File: src/rtl/riscv_pp_pkg.sv
// Shared types and defaults for the pipeline memory-port arbiter.
package riscv_pp_pkg;

  localparam int XLEN          = 32;
  localparam int IF_STARVE_MAX = 4;
  localparam int CNT_W         = 16;

  typedef enum logic [1:0] {
    IDLE = 2'd0,
    REQ  = 2'd1,
    RESP = 2'd2,
    ACK  = 2'd3
  } arb_state_t;

  typedef enum logic [1:0] {
    NONE  = 2'd0,
    OWN_I = 2'd1,
    OWN_D = 2'd2
  } arb_owner_t;

endpackage

File: src/rtl/arb_sat_counter.sv
// Saturating up-counter with synchronous clear; stops counting once MAX is reached.
module arb_sat_counter #(
  parameter int               WIDTH = 4,
  parameter logic [WIDTH-1:0] MAX   = '1
) (
  input  logic             clk,
  input  logic             reset,
  input  logic             inc,
  input  logic             clear,
  output logic [WIDTH-1:0] count
);

  // Clear has priority over increment; increment stops at MAX.
  always_ff @(posedge clk or posedge reset) begin
    if (reset) begin
      count <= '0;
    end else if (clear) begin
      count <= '0;
    end else if (inc && (count != MAX)) begin
      count <= count + 1'b1;
    end
  end

endmodule

File: src/rtl/mem_port_arbiter.sv
// Arbitrates one single-ported memory between instruction fetch and the
// data (load/store) stage. One outstanding access: IDLE -> REQ -> RESP -> ACK.
// Data normally wins; fetch wins once after IF_STARVE_MAX consecutive losses.
// Optional: define ARB_PERF_CNT_EN to add conflict/stall performance counters.
module mem_port_arbiter #(
  parameter int XLEN          = riscv_pp_pkg::XLEN,
  parameter int IF_STARVE_MAX = riscv_pp_pkg::IF_STARVE_MAX
`ifdef ARB_PERF_CNT_EN
  ,
  parameter int CNT_W         = riscv_pp_pkg::CNT_W
`endif
) (
  input  logic            clk,
  input  logic            reset,
  input  logic            if_req_i,
  input  logic [XLEN-1:0] if_addr_i,
  output logic            if_ack_o,
  output logic [XLEN-1:0] if_rdata_o,
  input  logic            dm_req_i,
  input  logic            dm_we_i,
  input  logic [XLEN-1:0] dm_addr_i,
  input  logic [XLEN-1:0] dm_wdata_i,
  input  logic [3:0]      dm_be_i,
  output logic            dm_ack_o,
  output logic [XLEN-1:0] dm_rdata_o,
  output logic            mem_req_o,
  output logic            mem_we_o,
  output logic [XLEN-1:0] mem_addr_o,
  output logic [XLEN-1:0] mem_wdata_o,
  output logic [3:0]      mem_be_o,
  input  logic            mem_gnt_i,
  input  logic            mem_rvalid_i,
  input  logic [XLEN-1:0] mem_rdata_i,
  output logic            stall_f_o,
  output logic            stall_m_o
`ifdef ARB_PERF_CNT_EN
  ,
  output logic [CNT_W-1:0] perf_conflict_o,
  output logic [CNT_W-1:0] perf_stall_o
`endif
);

  import riscv_pp_pkg::*;

  localparam int               STARVE_W   = $clog2(IF_STARVE_MAX + 1);
  localparam logic [STARVE_W-1:0] STARVE_MAX = STARVE_W'(IF_STARVE_MAX);

  arb_state_t          state;
  arb_owner_t          owner;
  logic [STARVE_W-1:0] starve_cnt;
  logic                grant_i;
  logic                grant_d;
  logic                both_req;

  assign stall_f_o = if_req_i & ~if_ack_o;
  assign stall_m_o = dm_req_i & ~dm_ack_o;
  assign both_req  = if_req_i & dm_req_i;

  // Arbitration decision, only meaningful while idle.
  always_comb begin
    grant_i = 1'b0;
    grant_d = 1'b0;
    if (state == IDLE) begin
      grant_i = if_req_i & (~dm_req_i | (starve_cnt == STARVE_MAX));
      grant_d = dm_req_i & ~grant_i;
    end
  end

  // Counts consecutive arbitrations fetch lost to data; reset by any fetch grant.
  arb_sat_counter #(
    .WIDTH (STARVE_W),
    .MAX   (STARVE_MAX)
  ) u_starve_cnt (
    .clk   (clk),
    .reset (reset),
    .inc   (grant_d & if_req_i),
    .clear (grant_i),
    .count (starve_cnt)
  );

  // Access sequencer: latch the winner, hold request until granted, capture response, ack.
  always_ff @(posedge clk or posedge reset) begin
    if (reset) begin
      state       <= IDLE;
      owner       <= NONE;
      mem_req_o   <= 1'b0;
      mem_we_o    <= 1'b0;
      mem_addr_o  <= '0;
      mem_wdata_o <= '0;
      mem_be_o    <= 4'h0;
      if_ack_o    <= 1'b0;
      dm_ack_o    <= 1'b0;
      if_rdata_o  <= '0;
      dm_rdata_o  <= '0;
    end else begin
      if_ack_o <= 1'b0;
      dm_ack_o <= 1'b0;
      case (state)
        IDLE: begin
          if (grant_i) begin
            owner       <= OWN_I;
            mem_req_o   <= 1'b1;
            mem_we_o    <= 1'b0;
            mem_addr_o  <= if_addr_i;
            mem_wdata_o <= '0;
            mem_be_o    <= 4'hF;
            state       <= REQ;
          end else if (grant_d) begin
            owner       <= OWN_D;
            mem_req_o   <= 1'b1;
            mem_we_o    <= dm_we_i;
            mem_addr_o  <= dm_addr_i;
            mem_wdata_o <= dm_wdata_i;
            mem_be_o    <= dm_be_i;
            state       <= REQ;
          end
        end
        REQ: begin
          if (mem_gnt_i) begin
            mem_req_o <= 1'b0;
            state     <= RESP;
          end
        end
        RESP: begin
          if (mem_rvalid_i) begin
            if (owner == OWN_I) begin
              if_rdata_o <= mem_rdata_i;
              if_ack_o   <= 1'b1;
            end else begin
              dm_rdata_o <= mem_rdata_i;
              dm_ack_o   <= 1'b1;
            end
            state <= ACK;
          end
        end
        ACK: begin
          owner <= NONE;
          state <= IDLE;
        end
        default: begin
          owner <= NONE;
          state <= IDLE;
        end
      endcase
    end
  end

`ifdef ARB_PERF_CNT_EN
  // Cycles spent idle with both stages requesting.
  arb_sat_counter #(
    .WIDTH (CNT_W)
  ) u_perf_conflict (
    .clk   (clk),
    .reset (reset),
    .inc   ((state == IDLE) & both_req),
    .clear (1'b0),
    .count (perf_conflict_o)
  );

  // Cycles where either pipeline stage is stalled on memory.
  arb_sat_counter #(
    .WIDTH (CNT_W)
  ) u_perf_stall (
    .clk   (clk),
    .reset (reset),
    .inc   (stall_f_o | stall_m_o),
    .clear (1'b0),
    .count (perf_stall_o)
  );
`else
  logic unused_both_req;
  assign unused_both_req = both_req;
`endif

endmodule
File: config.mk
export PLATFORM = asap7
export DESIGN_NAME = mem_port_arbiter
export DESIGN_NICKNAME = d
export VERILOG_FILES = /design/src/rtl/riscv_pp_pkg.sv /design/src/rtl/arb_sat_counter.sv /design/src/rtl/mem_port_arbiter.sv
export SDC_FILE = /design/constraint.sdc
export NUM_CORES = 1
export LEC_CHECK = 0
export ABC_AREA = 1
export BUFFER_PORTS_ARGS = -buffer_cell BUFx2_ASAP7_75t_R
export CAP_MARGIN = 15
export CORE_ASPECT_RATIO = 1.4
export CORE_MARGIN = 1.5
export CORE_UTILIZATION = 50
export CORNER = TC
export CTS_CLUSTER_SIZE = 10
export DETAILED_ROUTE_END_ITERATION = 7
export PLACE_DENSITY = 0.8
export SYNTH_ARGS = -nofsm -noshare
export SYNTH_HDL_FRONTEND = slang
export SYNTH_HIERARCHICAL = 1
export SYNTH_MINIMUM_KEEP_SIZE = 0
export SYNTH_SLANG_ARGS = --single-unit
File: constraint.sdc
# times in ps, capacitances in fF
create_clock -name clk -period 464 [get_ports clk]
set_input_delay 46.4 -clock clk [delete_from_list [all_inputs] [get_ports clk]]
set_output_delay 46.4 -clock clk [all_outputs]
set_load 2 [all_outputs]
==> results.yml <==
place:
  port_buffers: 276
  hpwl_um: 1850
  place.gp.congestion: 0.559
cts:
  numCtsBuffers: 17
  clk_latency_ps: 84
  postCtsSetupRepairBufs: 0
  clk_path_buf_depth: 2
  cts_root_buf: "BUFx4"
  clock_sinks: 143
  cts_max_level: 4
  clk_pin_slew_ps: 16
  cts_tree: "built"
sta:
  rsz0062_at_grt: "false"
  fin_crit_sh_pct: 73.9
  period_minus_slack_ps: 343
  slew-limit-headroom_pct: 26.7
  tns_ps: 0
  setup_viol: 0
  drv_slew: 0
  finalClockSkew_ps: 5.06
  hold_viol: 0
  max_slew.worst_pin.slew_ps: 234
  fmax_ghz: 2.92
pwr:
  p_leak_nw: 104
  powerDensity_nw_per_um2: 13600
  ir_drop_mv: 4.79
drt:
  vias: 8569
  wire_per_inst_um: 1.82
  ant_nets: 0
  post-route-drc-count: 0
  drt_wl_total_um: 2710
  drtPass1Iterations: 4
  drtIter0Drc: 170
  via_per_inst: 5.75
cells_and_area:
  final_common_cell: "BUFx2"
  fillCellCount: 956
  nNetsFinal: 1493
  final_util_pct: 74.8
  drive_above_1_share_pct: 42.5
  area_delta_synth_final_pct: 47.1
  antennaDiodeCount: 0
  layout_common_cells: "BUFx2 (487), INVx1 (209), DFFASRHQNx1 (143), TIEHIx1 (143), OAI21x1 (131)"
floorplan:
  row_count: 62
  pin_count: 277
  initial_utilization_pct: 50.9
  die_y_um: 20.0
  core_um2: 202
  die_w_um: 15.1
  die-area_um2: 302
critical_path:
  endpoint_kind: "flop"
  crit_slowest_cell: "DFFASRHQNx1"
  crit_fanout: 27
  crit_path_cell_trace: "NAND2x2 > NOR2x2 > INVx2 > BUFx3 > NAND2x1 > OAI21x1 > BUFx2"
  slowest_delay_ps: 85
  critical_path_class: "flop to flop"
  path_buf_inv: 3
  crit_required_ps: 529
  worstSetupStartpointType: "flop"
  cp_top_family: "buffers and inverters"
  cp.arrival_ps: 407
synth:
  seq_area_frac_synth_pct: 52.6
  yosysTopAreaCell: "DFFASRHQNx1"
  yosys_warnings: 33
  synth-simple-area-share_pct: 13.6
  ys_types: 24
  avgSynthCellArea_um2: 0.141
  ys_seq_elements: 143
  yosysTopAreaCellShare_pct: 52.6
  synth_fa_ha_area_share_pct: 0
  synth_top_cells_by_area: "DFFASRHQNx1 (53%), OAI21x1 (15%), INVx1 (8.9%)"
  synth_comb_area_leader: "compound AO/OA/AOI/OAI gates"
  yosys.area_share.xor_xnor_pct: 0.170
  synth_compound_area_share_pct: 21.0
  synth_cells: 732
  synthesis.area_um2: 103
global_routing:
  grt_usage_pct: 10.8
  grt_pass1_vias: 8352
  grt.overflow.total: 0
  grt_pass1_wl_um: 4180
  grt_max_degree: 79
job:
  maxCapViolCount: 0
status:
  status: "completed"
worst_hold_path:
  hold_path.class: "input port to flop"
-- worst register-to-register path, delay by kind of cell (launching register included) --
| kind | cells | stage delay, ps |
|---|---|---|
| buf+inv | 3 | 160 |
| compound gates | 1 | 11 |
| flops | 1 | 85 |
| simple gates | 3 | 68 |
-- metal layers --
metal,GRT usage [%],wire length (um),up-vias
M1,-,-,3273
M2,19.9,806,4485
M3,22.8,1400,613
M4,4.08,281,198
M5,5.83,226,0
M6,0,0,0
M7,0,0,-
-- worst paths after layout --
kind	to	from	slack [ps]	depth (start not counted)
min in group asynchronous	u_starve_cnt/count[1]$_DFFE_PP0P_	reset	20	5
max in group asynchronous	mem_req_o$_DFFE_PP0P_	reset	266	5
worst max register to register	mem_addr_o[25]$_DFFE_PP0P_	state[1]$_DFFE_PP0P_	121	7
worst min-delay path	owner[0]$_DFFE_PP0P_	dm_req_i	4	4
worst max-delay path	mem_addr_o[25]$_DFFE_PP0P_	state[1]$_DFFE_PP0P_	121	7
worst min register to register	if_rdata_o[6]$_DFFE_PP0P_	if_rdata_o[6]$_DFFE_PP0P_	56	1
-- kinds of logic after synthesis --
group           Yosys count
buf+inv                 251
compound gates          178
simple gates            157
flops                   143
other cells               2
xor+xnor                  1
-- through the flow --
stage	instances	hold slack, ps	setup WS [ps]	power [W]	instance area, um^2
floorplan	873	31.9	39.2	0.00137	109
detailed placement	1248	55.9	149	0.00164	131
CTS	1464	0.00942	131	0.00205	150
global placement	1248	56.2	154	0.00163	131
global route	1491	0.259	113	0.00213	152
finish	1491	4.22	121	0.00206	152
-- final cells by class --
| type | instances | area [um^2] | share of cell area, % |
|---|---|---|---|
| Sequential cell | 143 | 54.2 | 35.8 |
| Timing Repair Buffer | 498 | 36.9 | 24.3 |
| Multi-Input combinational cell | 336 | 35.8 | 23.6 |
| Inverter | 215 | 9.54 | 6.29 |
| Tie cell | 143 | 6.25 | 4.13 |
| Tap cell | 124 | 3.62 | 2.39 |
| Clock buffer | 18 | 3.57 | 2.36 |
| Clock inverter | 14 | 1.72 | 1.14 |
-- synthesized netlist by cell type --
library cell and instances:
OAI21x1 131, AO21x1 3, XOR2x1 1, OR3x1 2
BUFx4f 2, NAND2x2 1, OA21x2 5, TIEHIx1 2
BUFx2 10, AND4x1 1, BUFx6f 7, NAND2x1 105
INVx3 1, NOR2x1 5, AND2x2 37, INVx2 4
AND3x1 3, INVx1 210, BUFx3 17, AOI21x1 5
NAND3x1 1, NOR2x2 2, DFFASRHQNx1 143, OAI22x1 34
-- what timing repair did --
item                      in CTS  in global routing
hold endpoints to repair     136                 41
hold buffers                 184                 27
gates resized for setup        0                  0
-- flip-flops by register name (all words and copies together) (netlist names) --
signal,flops
dm_ack_o,1
dm_rdata_o,32
if_ack_o,1
if_rdata_o,32
mem_addr_o,32
mem_be_o,4
mem_req_o,1
mem_wdata_o,32
mem_we_o,1
owner,2
state,2
u_starve_cnt/count,3
-- power breakdown --
part / switching [W] / internal [W]
Clock: 0.000161 / 0.000175
Combinational: 0.000543 / 0.000426
Sequential: 0.000130 / 0.000625
Total: 0.000834 / 0.00123
No activity file was read; power rests on OpenSTA's default activity.
